**config.mk**
```make
export PLATFORM = ihp-sg13g2
export DESIGN_NAME = string_print_engine_flat
export DESIGN_NICKNAME = d
export VERILOG_FILES = /design/src/rtl/string_print_engine_pkg.sv /design/src/rtl/string_print_engine_if.sv /design/src/rtl/string_print_engine_byte_lane_select.sv /design/src/rtl/string_print_engine.sv /design/src/flat_wrapper.sv
export SDC_FILE = /design/constraint.sdc
export NUM_CORES = 1
export LEC_CHECK = 0
export ABC_CLOCK_PERIOD_IN_PS = 2130
export BUFFER_PORTS_ARGS = -buffer_cell sg13g2_buf_2
export CORE_MARGIN = 25
export CORE_UTILIZATION = 40
export DETAILED_ROUTE_END_ITERATION = 10
export PLACE_DENSITY = 0.68
export SLEW_MARGIN = 20
export SYNTH_ARGS = -nofsm -noshare
export SYNTH_HDL_FRONTEND = slang
export SYNTH_SLANG_ARGS = --single-unit
```
**constraint.sdc**
```tcl
create_clock -name clk -period 2.13 [get_ports clk]
set_clock_uncertainty 0.05 [all_clocks]
set_input_delay 0.426 -clock clk [delete_from_list [all_inputs] [get_ports clk]]
set_output_delay 0.426 -clock clk [all_outputs]
set_load 0.03 [all_outputs]
```
**src/rtl/string_print_engine_pkg.sv**
```systemverilog
// string_print_engine_pkg: shared types and constants for the string print
// engine and its byte-lane helper.
//   state_e           : engine FSM states
//   SYSCALL_PRINT_STR : syscall number that carries a string address
//   WORD_W / BYTE_W   : data memory word and character widths
package string_print_engine_pkg;

  localparam int unsigned SYSCALL_PRINT_STR = 4;
  localparam int unsigned WORD_W            = 32;
  localparam int unsigned BYTE_W            = 8;

  typedef enum logic [2:0] {
    IDLE,
    REQ,
    EMIT,
    DONE,
    REARM
  } state_e;

endpackage

```
**src/rtl/string_print_engine_if.sv**
```systemverilog
// string_print_engine_if: memory read port plus character stream of the
// string print engine.
//   mem_req/mem_addr   : word read request and word-aligned address
//   mem_ack/mem_rdata  : read data valid strobe and data
//   char_valid/char_data/char_ready : ready/valid character stream
// Modports: master = engine side, slave = memory/console side.
interface string_print_engine_if;
  import string_print_engine_pkg::*;

  logic              mem_req;
  logic [WORD_W-1:0] mem_addr;
  logic              mem_ack;
  logic [WORD_W-1:0] mem_rdata;
  logic              char_valid;
  logic [BYTE_W-1:0] char_data;
  logic              char_ready;

  modport master (
    output mem_req, mem_addr, char_valid, char_data,
    input  mem_ack, mem_rdata, char_ready
  );

  modport slave (
    input  mem_req, mem_addr, char_valid, char_data,
    output mem_ack, mem_rdata, char_ready
  );

endinterface

```
**src/rtl/string_print_engine_byte_lane_select.sv**
```systemverilog
// byte_lane_select: picks one byte out of a 32-bit word by byte offset.
//   word_i   : data word
//   offset_i : byte offset within the word (address bits 1:0)
//   byte_o   : selected byte
// BIG_ENDIAN = 0 puts offset 0 at bits 7:0; 1 puts offset 0 at bits 31:24.
module byte_lane_select
  import string_print_engine_pkg::*;
#(
  parameter bit BIG_ENDIAN = 1'b0
) (
  input  logic [WORD_W-1:0] word_i,
  input  logic [1:0]        offset_i,
  output logic [BYTE_W-1:0] byte_o
);

  logic [1:0] lane;

  always_comb begin
    // For a 2-bit offset, bitwise inversion equals 3 - offset.
    lane   = BIG_ENDIAN ? ~offset_i : offset_i;
    byte_o = word_i[{lane, 3'b000} +: BYTE_W];
  end

endmodule

```
**src/rtl/string_print_engine.sv**
```systemverilog
// string_print_engine: prints a NUL-terminated string from data memory.
// A nonzero print_addr starts a walk from that byte address; each word is
// fetched once and its bytes are emitted on the char stream until a NUL or
// MAX_LEN characters. The CPU is stalled while printing.
//   clk, rst_n    : clock, synchronous active-low reset
//   print_addr    : string base address, nonzero = request
//   bus (master)  : memory read port and character stream
//   stall_cpu     : pipeline stall while busy
//   done          : one-cycle pulse at string end
//   truncated     : pulses with done when MAX_LEN was reached
// Optional build macro STRPRINT_DISPLAY_EN echoes accepted characters and
// truncation warnings to the simulator console; ports and timing unchanged.
module string_print_engine
  import string_print_engine_pkg::*;
#(
  parameter int unsigned MAX_LEN    = 1024,
  parameter bit          BIG_ENDIAN = 1'b0
) (
  input  logic                  clk,
  input  logic                  rst_n,
  input  logic [WORD_W-1:0]     print_addr,
  string_print_engine_if.master bus,
  output logic                  stall_cpu,
  output logic                  done,
  output logic                  truncated
);

  localparam int unsigned CNT_W = $clog2(MAX_LEN + 1);

  state_e            state_q,    state_d;
  logic [WORD_W-1:0] cur_addr_q, cur_addr_d;
  logic [WORD_W-1:0] word_buf_q, word_buf_d;
  logic [CNT_W-1:0]  count_q,    count_d;
  logic              trunc_q,    trunc_d;

  logic [BYTE_W-1:0] lane_byte;
  logic [WORD_W-1:0] next_addr;
  logic              mem_req;
  logic [WORD_W-1:0] mem_addr;
  logic              char_valid;
  logic [BYTE_W-1:0] char_data;

  byte_lane_select #(.BIG_ENDIAN(BIG_ENDIAN)) u_lane (
    .word_i   (word_buf_q),
    .offset_i (cur_addr_q[1:0]),
    .byte_o   (lane_byte)
  );

  always_ff @(posedge clk) begin
    if (!rst_n) begin
      state_q    <= IDLE;
      cur_addr_q <= '0;
      word_buf_q <= '0;
      count_q    <= '0;
      trunc_q    <= 1'b0;
    end else begin
      state_q    <= state_d;
      cur_addr_q <= cur_addr_d;
      word_buf_q <= word_buf_d;
      count_q    <= count_d;
      trunc_q    <= trunc_d;
    end
  end

  always_comb begin
    state_d    = state_q;
    cur_addr_d = cur_addr_q;
    word_buf_d = word_buf_q;
    count_d    = count_q;
    trunc_d    = trunc_q;
    next_addr  = cur_addr_q + 32'd1;
    mem_req    = 1'b0;
    mem_addr   = '0;
    char_valid = 1'b0;
    char_data  = '0;
    stall_cpu  = 1'b0;
    done       = 1'b0;
    truncated  = 1'b0;

    case (state_q)
      IDLE: begin
        // Stall straight from the request so the syscall cannot retire.
        if (print_addr != '0) begin
          stall_cpu  = 1'b1;
          cur_addr_d = print_addr;
          count_d    = '0;
          trunc_d    = 1'b0;
          state_d    = REQ;
        end
      end
      REQ: begin
        stall_cpu = 1'b1;
        mem_req   = 1'b1;
        mem_addr  = {cur_addr_q[WORD_W-1:2], 2'b00};
        if (bus.mem_ack) begin
          word_buf_d = bus.mem_rdata;
          state_d    = EMIT;
        end
      end
      EMIT: begin
        stall_cpu = 1'b1;
        if (lane_byte == '0) begin
          state_d = DONE;
        end else if (count_q == CNT_W'(MAX_LEN)) begin
          trunc_d = 1'b1;
          state_d = DONE;
        end else begin
          char_valid = 1'b1;
          char_data  = lane_byte;
          if (bus.char_ready) begin
            cur_addr_d = next_addr;
            count_d    = count_q + CNT_W'(1);
            // Crossing into the next word needs a fresh fetch.
            if (next_addr[1:0] == 2'b00) state_d = REQ;
          end
        end
      end
      DONE: begin
        done      = 1'b1;
        truncated = trunc_q;
        state_d   = REARM;
      end
      REARM: begin
        // The handler holds the address while the syscall is held.
        if (print_addr == '0) state_d = IDLE;
      end
      default: state_d = IDLE;
    endcase
  end

  assign bus.mem_req    = mem_req;
  assign bus.mem_addr   = mem_addr;
  assign bus.char_valid = char_valid;
  assign bus.char_data  = char_data;

`ifdef STRPRINT_DISPLAY_EN
  logic [WORD_W-1:0] base_addr_q;

  always_ff @(posedge clk) begin
    if (!rst_n) begin
      base_addr_q <= '0;
    end else begin
      if (state_q == IDLE && print_addr != '0) base_addr_q <= print_addr;
      if (char_valid && bus.char_ready) $write("%c", char_data);
      if (done && truncated)
        $display("string_print_engine: warning: string at 0x%08h truncated at %0d chars",
                 base_addr_q, MAX_LEN);
    end
  end
`else
`endif

endmodule
```
**src/flat_wrapper.sv**
```systemverilog
// flat-port wrapper written by rule: the top's interface ports become plain ports
module string_print_engine_flat import string_print_engine_pkg::*;
#(
  parameter int unsigned MAX_LEN    = 1024,
  parameter bit          BIG_ENDIAN = 1'b0
)
  (clk, rst_n, print_addr, stall_cpu, done, truncated, bus_mem_req, bus_mem_addr, bus_char_valid, bus_char_data, bus_mem_ack, bus_mem_rdata, bus_char_ready);
  string_print_engine_if bus_i ();
  input  logic clk;
  input  logic rst_n;
  input  logic [WORD_W-1:0] print_addr;
  output logic stall_cpu;
  output logic done;
  output logic truncated;
  output wire logic [$bits(bus_i.mem_req)-1:0] bus_mem_req;
  output wire logic [$bits(bus_i.mem_addr)-1:0] bus_mem_addr;
  output wire logic [$bits(bus_i.char_valid)-1:0] bus_char_valid;
  output wire logic [$bits(bus_i.char_data)-1:0] bus_char_data;
  input wire logic [$bits(bus_i.mem_ack)-1:0] bus_mem_ack;
  input wire logic [$bits(bus_i.mem_rdata)-1:0] bus_mem_rdata;
  input wire logic [$bits(bus_i.char_ready)-1:0] bus_char_ready;
  assign bus_mem_req = bus_i.mem_req;
  assign bus_mem_addr = bus_i.mem_addr;
  assign bus_char_valid = bus_i.char_valid;
  assign bus_char_data = bus_i.char_data;
  assign bus_i.mem_ack = bus_mem_ack;
  assign bus_i.mem_rdata = bus_mem_rdata;
  assign bus_i.char_ready = bus_char_ready;
  string_print_engine #(.MAX_LEN(MAX_LEN), .BIG_ENDIAN(BIG_ENDIAN)) u_core (.clk(clk), .rst_n(rst_n), .print_addr(print_addr), .bus(bus_i), .stall_cpu(stall_cpu), .done(done), .truncated(truncated));
endmodule
```
* Yosys cells after proc, flatten, opt, wreduce, memory -nomap -nowiden
Index checks and enable logic that the tools add are counted.
** Word-level totals
- Register bits :: 79
- Output and inout port bits :: 45
** Operators by class
- $add $sub $neg :: 2
- Equality and inequality tests :: 14
- Shift operators :: 1
- Multiplexer cells :: 34
- Reduce and logical (&&, ||, !) cells :: 11
** Operators with widths (number)
- 2-to-1 mux 32 bit :: 5
- one-hot mux 32 bit (2 select lines) :: 1
- 2-to-1 mux 11 bit :: 4
- adder 32 x 1 -> 32 bit, second input constant :: 1
- zero test 32 bit :: 1
- nonzero test 32 bit :: 1
- variable part select 32 x 6 -> 8 bit :: 1
- 2-to-1 mux 8 bit :: 3
- one-hot mux 11 bit (2 select lines) :: 1
- 2-to-1 mux 3 bit :: 7
- one-hot mux 3 bit (5 select lines) :: 1
- adder 11 x 1 -> 11 bit, second input constant :: 1
- equality test 11 bit, second input constant :: 1
- 2-to-1 mux 1 bit :: 10
- AND reduction 5 bit :: 2
- zero test 8 bit :: 1
- inequality test 2 bit, second input constant :: 4
- equality test 3 x 2 -> 1 bit, second input constant :: 2
- inequality test 2 x 1 -> 1 bit, second input constant :: 3
- inequality test 4 x 1 -> 1 bit, second input constant :: 1
- inequality test 4 x 2 -> 1 bit, second input constant :: 1
- one-hot mux 1 bit (2 select lines) :: 2
- AND reduction 4 bit :: 1
- equality test 3 x 1 -> 1 bit, second input constant :: 1
- 6 further kinds :: 6

* Longest topological paths before layout
Gate-level depths: netlist (run 1).
- Depth in word-level cells :: 7
- Mapped depth :: 12

* Hierarchy
From an unflattened synthesis (run 1), not the netlist that was laid out.
** Second synthesis, totals
- Cells, all modules :: 649
- Area, all modules :: 9418.1 µm²
** By module, submodules not included
- string_print_engine :: times used 1, cells an instance 639, area an instance 9058.8 µm², seq. area each 3870.1 µm²
- byte_lane_select :: times used 1, cells an instance 10, area an instance 359.3 µm², seq. area each 0.0 µm²

* Worst setup path before layout (run 1)
OpenSTA, ideal clock, no wires.
- Path type :: input port to output port
- Start point :: input print_addr[13]
- End point :: output stall_cpu
- Data arrival time :: 1.337 ns
- Required time :: 1.654 ns
- Setup slack :: 0.317 ns
- Stages :: 6
- Buffers on the path :: 1
- Cells stage by stage :: nor4_1 nand2_1 or4_1 buf_2 o21ai_1 nand2b_1
** On the way
- Longest elaborated chain between the ends :: 3
** Ends and longest elaborated chain
- from (decl) :: RTL line flat_wrapper.sv:11 : input logic [WORD_W-1:0] print_addr;
- nonzero test 32 bit :: RTL line string_print_engine.sv:83 : if (print_addr != '0) begin
- 2-to-1 mux 1 bit :: RTL line string_print_engine.sv:83
- one-hot mux 1 bit (2 select lines) :: RTL line string_print_engine.sv:80 : case (state_q)
- to (decl) :: RTL line flat_wrapper.sv:12 : output logic stall_cpu;
Every way passes these cells.

* Final worst setup path (run 1)
- Start point :: register u_core.cur_addr_q[1]
- End point :: output bus_char_valid
** On the way
- Longest elaborated chain between the ends :: 4
** Ends and longest elaborated chain
- from (decl) :: RTL line string_print_engine.sv:31 : logic [WORD_W-1:0] cur_addr_q, cur_addr_d;
- from (signal assigned) :: RTL line string_print_engine.sv:58 : cur_addr_q <= cur_addr_d;
- variable part select 32 x 6 -> 8 bit :: RTL line string_print_engine_byte_lane_select.sv:21 : byte_o = word_i[{lane, 3'b000} +: BYTE_W];
- zero test 8 bit :: RTL line string_print_engine.sv:102 : if (lane_byte == '0) begin
- 2-to-1 mux 1 bit :: RTL line string_print_engine.sv:102
- 2-to-1 mux 1 bit :: RTL line string_print_engine.sv:80
- to (decl) :: RTL line flat_wrapper.sv:17 : output wire logic [$bits(bus_i.char_valid)-1:0] bus_char_valid;
Every way passes these cells.

==> results.md, run 1 <==
- Syn_area_per_cell: 14.7 um2
- Biggest area consumer among synthesized cells: dfrbpq_1
- Yosys reg bits: 79
- FILL cells: 1332
- Max-cap violations: 0
- Crit path buffers/inverters: 3
- Core area: 22300 um2
- Clock Sinks: 79
- Worst-path clk slew: 0.03 ns
- Max rail drop VDD: 7230 uV
- Actual slew at the worst max-slew pin: 0.429 ns
- Worst Setup End Kind: output pin
- Slew Limit Fails: 0
- Seq/Total Area, Yosys: 41.9%
- Crit Reg-Reg Startpoint: u_core.cur_addr_q[1]$_SDFFE_PN0P_
- Hold slack: 0.242 ns
- Critical path class: flop to output pin
- Routed len/inst: 27.1 um
- Post-route ant nets: 0
- Critical Path AT: 1.50 ns
- Final Setup Violations: 0
- Final Util: 51.0%
- Die height: 202 um
- Vias in the first global route: 5213
- Initial antenna violation count: 0
- Most used cell, CP: buf_2
- CP top delay family: buffers and inverters
- Crit start category: flop
- Switching fraction of total power: 20.2%
- Final Routed Wirelength: 22700 um
- Dpl hpwl: 18600 um
- Reg area: 3870 um2
- Total power: 4.42 mW
- Max_slew headroom: 82.9%
- Fin. Hold Viols: 0
- Final nets: 907
- Failing checks: fanout limit
- First-pass detailed-route iteration total: 5
- Top-area cell type share of the netlist area: 41.9%
- GRT Total Usage: 7.37%
- Hold Path End: u_core.trunc_q$_SDFFE_PN0P_
- Synth-to-Final Area Change: 22.9%
- First-pass GRT wire length: 35200 um
- Synth Warn #: 1
- CP required: 1.65 ns
- Fin crit period: 1.98 ns
- Yosys cell types: 34
- Synth Instances: 629
- Vias/cell: 6.10
- Area of the mapped netlist: 9240 um2
- Capture point of the worst reg-to-reg path: u_core.count_q[7]$_SDFFE_PN0P_
- Internal Dissipation: 3.53 mW
- Tapcells: 0
- GP Congestion: 0.593
- Cts hold-fix bufs: 0
- Internal reg-to-reg setup slack: 0.22 ns
- Outcome: finished, violations left
- Most frequent cell after synthesis: nand2_1
- Fmax: 506 MHz
- Die X: 202 um
- Core Rows: 39
- FF-to-FF path depth: 10
- Main synth FF type: dfrbpq_1
- Die area: 40800 um2
- CTS tree: done
- Final period util: 92.8%
- Worst skew pair latency: 0.30 ns
- Post-route cell area: 11400 um2
- IO buf count: 110
- H-tree depth: 4
- Setup TNS: 0 ns
- CP peak stage delay: 0.27 ns
- Fraction of layout cells with a size suffix above 1: 16.2%
- Clock Tree Root: buf_8
- Synth cell count leaders: 91 x nand2_1, 79 x dfrbpq_1, 64 x a21oi_1, 61 x o21ai_1, 50 x and2_1
- I/O pin total: 113
- Grt total ovfl: 0
- Worst Path Max Fanout: 8
- Initial drt markers: 303
- CP cell instances: buf_8, mux4_1, nor4_2, a221oi_1, buf_2, buf_2
- Pin count of the biggest net entering global routing: 17
- Vias: 5108
- Initial Utilization: 41.5%
- Logic pwr share: 12.9%
- Slowest stage cell, crit path: dfrbpq_1
- Power per cell area: 389 nW/um2
- CTS Buffer Depth: 2
- RSZ-0062 raised after global routing: false
- Min-Delay Path Class: flop to flop
- Hold Path Origin: u_core.trunc_q$_SDFFE_PN0P_
- Pleak: 735 nW
- Seq pwr share: 50.7%
- Multi-input gate area: 4540 um2
- Antenna diodes: 0
- Switch Pwr: 892 uW
- Top cells by area, synth: dfrbpq_1 42%, nand2_1 7.1%, a21oi_1 6.3%
- Clock share of power: 36.4%
- Total CTS buffers: 17
- Instance area after placement: 10600 um2
- DR DRC count: 0
- Hold depth: 2
- Max-fanout violation count: 1
-- worst max path at each step --
stage | start | to | slack, ns | cells past startpoint
2_1_floorplan | print_addr[13] | stall_cpu | 0.32 | 6
3_3_place_gp | print_addr[1] | stall_cpu | 0.16 | 7
3_5_place_dp | print_addr[1] | u_core.cur_addr_q[7]$_SDFFE_PN0P_ | 0.15 | 9
4_1_cts | u_core.cur_addr_q[0]$_SDFFE_PN0P_ | bus_char_valid | 0.02 | 6
5_1_grt | u_core.cur_addr_q[1]$_SDFFE_PN0P_ | bus_char_valid | 0.02 | 6
6_report | u_core.cur_addr_q[1]$_SDFFE_PN0P_ | bus_char_valid | 0.15 | 6
-- through the flow --
step / instances / setup WS, ns
global placement: 819 / 0.164
CTS: 837 / 0.0153
finish: 838 / 0.153
global route: 838 / 0.0200
detailed placement: 819 / 0.153
floorplan: 708 / 0.317
-- power groups by stage --
| stage | Clock, mW | Combinational [mW] | Sequential (mW) |
|---|---|---|---|
| 3_5_place_dp | 0 | 0.562 | 2.26 |
| 6_report | 1.61 | 0.569 | 2.24 |
| 4_1_cts | 1.63 | 0.565 | 2.24 |
| 5_1_grt | 1.69 | 0.627 | 2.26 |
| 2_1_floorplan | 0 | 0.451 | 2.21 |
| 3_3_place_gp | 0 | 0.553 | 2.25 |
-- worst reg2reg max path, stage delays in order, from the launching register on --
cell,delay [ns]
dfrbpq_1,0.27
buf_8,0.14
mux4_1,0.16
nor4_2,0.21
a221oi_1,0.14
buf_1,0.11
a221oi_1,0.19
buf_1,0.13
buf_1,0.18
a21o_1,0.12
a21o_1,0.10
-- registers in the layout (all words and copies together) (netlist names) --
register           count
u_core.count_q        11
u_core.cur_addr_q     32
u_core.state_q         3
u_core.trunc_q         1
u_core.word_buf_q     32
-- placed cells by master, fill, tap and decap left out, types with 3 or more instances in the layout --
cell type,instances
buf_16,16
buf_1,59
nor3_1,20
dfrbpq_1,79
nor2_1,31
nand2b_1,8
and2_1,50
nand3_1,28
a22oi_1,16
a21oi_1,64
and4_1,6
nand4_1,18
buf_2,113
or2_1,4
mux4_1,8
tiehi,79
inv_1,20
nor2b_1,11
nand2_1,91
nor4_1,16
or4_1,4
and3_1,9
o21ai_1,61
buf_8,3
a21o_1,11
-- layout make-up --
type	instances	share of cell area [%]
repair buffers	174	13.2
clock inverters	1	0.0479
inverters	19	0.910
multi-input cells	467	40.0
tie cells	81	5.17
flip-flops and latches	79	34.1
clock buffers	17	6.60
-- what timing repair did --
action	CTS	global route
gates resized for setup	0	3
setup buffers	0	1
endpoints found under the setup margin	0	1
-- cell families (layout without fill, tap and decap cells) --
kind of cell / count (synthesis) / in the layout / synth area share, %
AND/OR/NAND/NOR: 303 / 303 / 29.5
AO/OA/AOI/OAI: 154 / 154 / 16.0
buffers and inverters: 81 / 211 / 8.80
flip-flops: 79 / 79 / 41.9
multiplexers: 10 / 10 / 3.69
other: 2 / 81 / 0.157
-- routing by layer --
layer	global-route usage, %	wire length, um	vias to the layer above
Metal1	-	-	2599
Metal2	18.3	11600	2352
Metal3	11.9	10300	157
Metal4	0	863	0
Metal5	0	0	-
Power figures use the tool's default switching activity.
==> inputs of run 2 (changes only) <==
Settings changed: CELL_PAD_IN_SITES_DETAIL_PLACEMENT set to 1, CELL_PAD_IN_SITES_GLOBAL_PLACEMENT set to 1, PLACE_DENSITY 0.68 to 0.83.
==> run 2 against run 1 <==
The flow still finishes with violations (fanout limit). Die area did not move. Worst setup slack worse by 0.021 ns. Register-to-register slack got worse by 0.04 ns. Core utilization hardly changed. Critical path depth unchanged. Hold slack got worse by 0.0029 ns. Largest cell class unchanged. Largest power group unchanged.
==> results.md, run 2 (same netlist as run 1, synthesis figures left out) <==
- Hold Path End: u_core.trunc_q$_SDFFE_PN0P_
- Initial drt markers: 223
- Critical Path AT: 1.52 ns
- Routed len/inst: 29.7 um
- Setup slack after layout: 0.132 ns
- GRT Total Usage: 8.08%
- Die X: 202 um
- CTS tree: done
- CTS Buffer Depth: 2
- Dpl hpwl: 20000 um
- Initial Utilization: 41.5%
- Critical path class: flop to output pin
- Worst skew pair latency: 0.30 ns
- IO buf count: 110
- Crit path buffers/inverters: 3
- Internal Dissipation: 3.53 mW
- Switching fraction of total power: 20.5%
- DR DRC count: 0
- FF-to-FF path depth: 9
- Post-Place Setup Slack: 0.134 ns
- Fraction of layout cells with a size suffix above 1: 16.7%
- Actual slew at the worst max-slew pin: 0.465 ns
- GP Congestion: 0.558
- Die height: 202 um
- I/O pin total: 113
- Slowest stage cell, crit path: mux4_1
- Initial antenna violation count: 0
- Final Routed Wirelength: 24900 um
- Top flop regs: u_core.cur_addr_q x32, u_core.word_buf_q x32, u_core.count_q x11
- Post-route insts no fill: 838
- Final nets: 907
- Crit Reg-Reg Startpoint: u_core.cur_addr_q[0]$_SDFFE_PN0P_
- Hold depth: 2
- Total CTS buffers: 17
- Tapcells: 0
- H-tree depth: 4
- Vias: 5148
- Antenna diodes: 0
- Clock Tree Root: buf_8
- FILL cells: 1619
- Grt total ovfl: 0
- Instance area after placement: 10600 um2
- Clock Sinks: 79
- Seq pwr share: 50.7%
- RSZ-0062 raised after global routing: false
- Logic pwr share: 13.0%
- Cts hold-fix bufs: 0
- Fin crit period: 2.00 ns
- Min-Delay Path Class: flop to flop
- Failing checks: fanout limit
- Max-cap violations: 0
- Core Rows: 39
- Core area: 22300 um2
- CP required: 1.65 ns
- CP peak stage delay: 0.26 ns
- Commonest cells after routing, fill and taps aside: 115 x buf_2, 91 x nand2_1, 79 x tiehi
- Fin. Hold Viols: 0
- Crit start category: flop
- Hold Path Origin: u_core.trunc_q$_SDFFE_PN0P_
- Die area: 40800 um2
- Post-route ant nets: 0
- Vias/cell: 6.14
- CP cell instances: buf_8, mux4_1, nor4_2, a221oi_1, buf_2, buf_2
- Hold slack: 0.239 ns
- First-pass detailed-route iteration total: 4
- Setup TNS: 0 ns
- Outcome: finished, violations left
- Synth-to-Final Area Change: 23.0%
- Worst-path clk slew: 0.03 ns
- Max_slew headroom: 81.4%
- Final period util: 93.8%
- Pleak: 654 nW
- Commonest non-fill, non-tap cell in the layout: buf_2
- Capture point of the worst reg-to-reg path: u_core.cur_addr_q[17]$_SDFFE_PN0P_
- Cells after DPL: 816
- Total power: 4.44 mW
- Worst Setup End Kind: output pin
- Clock share of power: 36.3%
- Pin count of the biggest net entering global routing: 17
- Post-route cell area: 11400 um2
- Power per cell area: 390 nW/um2
- Internal reg-to-reg setup slack: 0.18 ns
- CP top delay family: buffers and inverters
- Most used cell, CP: buf_2
- Worst Path Max Fanout: 8
- First-pass GRT wire length: 38200 um
- Vias in the first global route: 5450
- Max rail drop VDD: 10300 uV
- Final Util: 51.0%
- Fmax: 500 MHz
- Max-fanout violation count: 1
- Switch Pwr: 907 uW
- Slew Limit Fails: 0
- Final Setup Violations: 0
## run 2: power by group through the flow
stage	clock, mW	sequential [mW]	combinational, mW
global route	1.70	2.26	0.636
finish	1.61	2.25	0.577
floorplan	0	2.21	0.451
detailed placement	0	2.26	0.567
global placement	0	2.26	0.551
CTS	1.64	2.25	0.574
## run 2: layer usage
metal / GRT usage, % / wire length [um] / vias up
Metal1: - / - / 2596
Metal2: 20.4 / 13400 / 2427
Metal3: 12.7 / 10700 / 121
Metal4: 0.0953 / 764 / 4
Metal5: 0 / 7 / -
## run 2: worst max-delay path by stage
| stage | startpoint | endpoint | cells after the start |
|---|---|---|---|
| 4_1_cts | u_core.cur_addr_q[0]$_SDFFE_PN0P_ | bus_char_valid | 6 |
| 5_1_grt | u_core.state_q[1]$_SDFFE_PN0P_ | bus_mem_addr[29] | 6 |
| 2_1_floorplan | print_addr[13] | stall_cpu | 6 |
| 3_3_place_gp | print_addr[13] | u_core.count_q[3]$_SDFFE_PN0P_ | 9 |
| 3_5_place_dp | print_addr[14] | u_core.count_q[7]$_SDFFE_PN0P_ | 9 |
| 6_report | u_core.cur_addr_q[0]$_SDFFE_PN0P_ | bus_char_valid | 6 |
## run 2: layout make-up
cell class	instances	area, um2	share of cell area (%)
multi-input cells	467	4540	40.0
flip-flops and latches	79	3870	34.1
repair buffers	174	1500	13.2
clock buffers	17	749	6.59
tie cells	81	588	5.17
inverters	19	103	0.910
clock inverters	1	5.44	0.0479
## run 2: worst reg2reg max path: stages, from the launching register on
cell and delay [ns]:
dfrbpq_2 0.23, buf_8 0.13, mux4_1 0.26, nor4_2 0.20
a221oi_1 0.14, buf_1 0.11, a221oi_1 0.30, buf_2 0.22
o21ai_1 0.11, o21ai_1 0.06
## run 2: repair_timing
action / CTS / global route
hold endpoints to repair: 0 / 0
pin swaps: 1 / 2
setup buffers: 1 / 3
gates resized for setup: 0 / 2
endpoints found under the setup margin: 1 / 4
==> inputs of run 3 (changes only) <==
Settings changed: CORE_ASPECT_RATIO set to 0.6.
==> run 3 against run 2 <==
The flow still finishes with violations (fanout limit). Register-to-register slack lost 0.03 ns. Power grew 1.2%. Die area grew 1.2%. First-iteration DRC count grew 36%. Sequential share of layout area shrank 0.37 points. Critical endpoint is now stall_cpu. Largest power group unchanged.
==> results.md, run 3 (same netlist as run 1, synthesis figures left out) <==
- Outcome: finished, violations left
- Failing checks: fanout limit
- H-tree depth: 4
- Die height: 168 um
- Max_slew headroom: 80.1%
- Pleak: 633 nW
- Tapcells: 0
- Max rail drop VDD: 6410 uV
- First-pass GRT wire length: 40800 um
- Initial antenna violation count: 0
- Clock Tree Root: buf_8
- Setup TNS: 0 ns
- Worst Path Max Fanout: 4
- CP required: 1.65 ns
- Switching fraction of total power: 21.1%
- Hold Path End: u_core.trunc_q$_SDFFE_PN0P_
- Post-route cell area: 11500 um2
- Hold slack: 0.247 ns
- Commonest cells after routing, fill and taps aside: 122 x buf_2, 91 x nand2_1, 79 x tiehi
- First-pass detailed-route iteration total: 4
- Final Routed Wirelength: 27000 um
- Worst skew pair latency: 0.30 ns
- Max-fanout violation count: 1
- Detail Route Metal3 WL: 11900 um
- Hold Path Origin: u_core.trunc_q$_SDFFE_PN0P_
- Die X: 246 um
- Capture point of the worst reg-to-reg path: u_core.count_q[10]$_SDFFE_PN0P_
- Seq pwr share: 50.1%
- CTS tree: done
- Fraction of layout cells with a size suffix above 1: 17.6%
- Worst Setup End Kind: output pin
- Dpl hpwl: 22000 um
- Actual slew at the worst max-slew pin: 0.500 ns
- Final Setup Violations: 0
- GP Congestion: 0.500
- Initial Utilization: 41.7%
- Final nets: 918
- Min-Delay Path Class: flop to flop
- Max-cap violations: 0
- Routed len/inst: 31.8 um
- Commonest non-fill, non-tap cell in the layout: buf_2
- GRT Total Usage: 8.54%
- CTS Buffer Depth: 2
- Instance area after placement: 10600 um2
- DR DRC count: 0
- Grt total ovfl: 0
- WL Metal2: 14100 um
- Critical path class: input pin to output pin
- Power per cell area: 391 nW/um2
- I/O pin total: 113
- Synth-to-Final Area Change: 24.3%
- Internal Dissipation: 3.54 mW
- Vias: 5301
- Slew Limit Fails: 0
- Crit Reg-Reg Startpoint: u_core.cur_addr_q[0]$_SDFFE_PN0P_
- Clock Sinks: 79
- Final period util: 95.0%
- Cts hold-fix bufs: 0
- Switch Pwr: 947 uW
- Total CTS buffers: 17
- Top layer in use: Metal5
- Internal reg-to-reg setup slack: 0.15 ns
- IO buf count: 110
- Fin crit period: 2.02 ns
- Crit path launch: print_addr[12]
- Vias in the first global route: 5594
- Logic pwr share: 13.7%
- Vias/cell: 6.24
- FF-to-FF path depth: 10
- Fin. Hold Viols: 0
- Multi-input gate area: 4570 um2
- Post-route ant nets: 0
- Critical Path AT: 1.55 ns
- FILL cells: 1609
- Core Rows: 30
- Reg area: 3870 um2
- Total power: 4.49 mW
- Clock share of power: 36.2%
- Top flop regs: u_core.cur_addr_q x32, u_core.word_buf_q x32, u_core.count_q x11
- Metal4 routed WL: 943 um
- Core area: 22200 um2
- Initial drt markers: 303
- Antenna diodes: 0
- Crit start category: input pin
- Worst-path clk slew: 0.03 ns
- Die area: 41300 um2
- Hold depth: 2
- Pin count of the biggest net entering global routing: 17
- Fmax: 494 MHz
[run 3: cell types whose count changed in the layout (fill, tap and decap cells not counted)]
| cell | previous run | this run |
|---|---|---|
| nor4_2 | 2 | 4 |
| buf_4 | 0 | 1 |
| nor4_1 | 16 | 14 |
| buf_1 | 57 | 60 |
| dfrbpq_2 | 2 | 1 |
| buf_2 | 115 | 122 |
| dfrbpq_1 | 77 | 78 |
[run 3: worst max-delay path, cell delays in order]
cell      delay (ns)
buf_2           0.07
nor4_1          0.20
nand2_1         0.16
or4_1           0.31
o21ai_1         0.17
nand2b_1        0.09
buf_2           0.12
[run 3: cell type report]
type,instances,share of cell area [%]
tie cells,81,5.12
flip-flops and latches,79,33.7
repair buffers,185,14.0
inverters,19,0.900
clock buffers,17,6.52
clock inverters,1,0.0474
multi-input cells,467,39.7
[run 3: stage by stage]
step	setup slack, ns	util [%]	instances
after floorplan	0.317	-	708
after global placement	0.108	47.9	824
after detailed placement	0.0376	47.9	824
after CTS	0.0207	51.5	844
after global routing	-0.0154	51.9	849
final	0.106	51.9	849
[run 3: worst max path at each step]
stage	end	slack (ns)	cells after the start
finish	stall_cpu	0.11	7
global route	u_core.count_q[10]$_SDFFE_PN0P_	-0.02	10
CTS	bus_char_valid	0.02	7
detailed placement	u_core.cur_addr_q[4]$_SDFFE_PN0P_	0.04	9
global placement	stall_cpu	0.11	7
floorplan	stall_cpu	0.32	6
[run 3: power by group through the flow]
stage | Sequential, mW | Clock (mW) | Combinational (mW)
5_1_grt | 2.26 | 1.70 | 0.674
2_1_floorplan | 2.21 | 0 | 0.451
6_report | 2.25 | 1.62 | 0.616
4_1_cts | 2.24 | 1.65 | 0.601
3_3_place_gp | 2.25 | 0 | 0.570
3_5_place_dp | 2.26 | 0 | 0.589
[run 3: routing by layer]
metal   track usage (%)  vias to the layer above
Metal4            0.376                        2
Metal3             13.8                      168
Metal2             20.8                     2515
Metal5                0                        -
Metal1                -                     2616
[run 3: timing repair]
action | in CTS | in global routing
setup buffers | 2 | 5
resized for setup | 2 | 7
endpoints found under the hold margin | 0 | 0
setup endpoints to repair | 2 | 8
pin swaps | 1 | 1
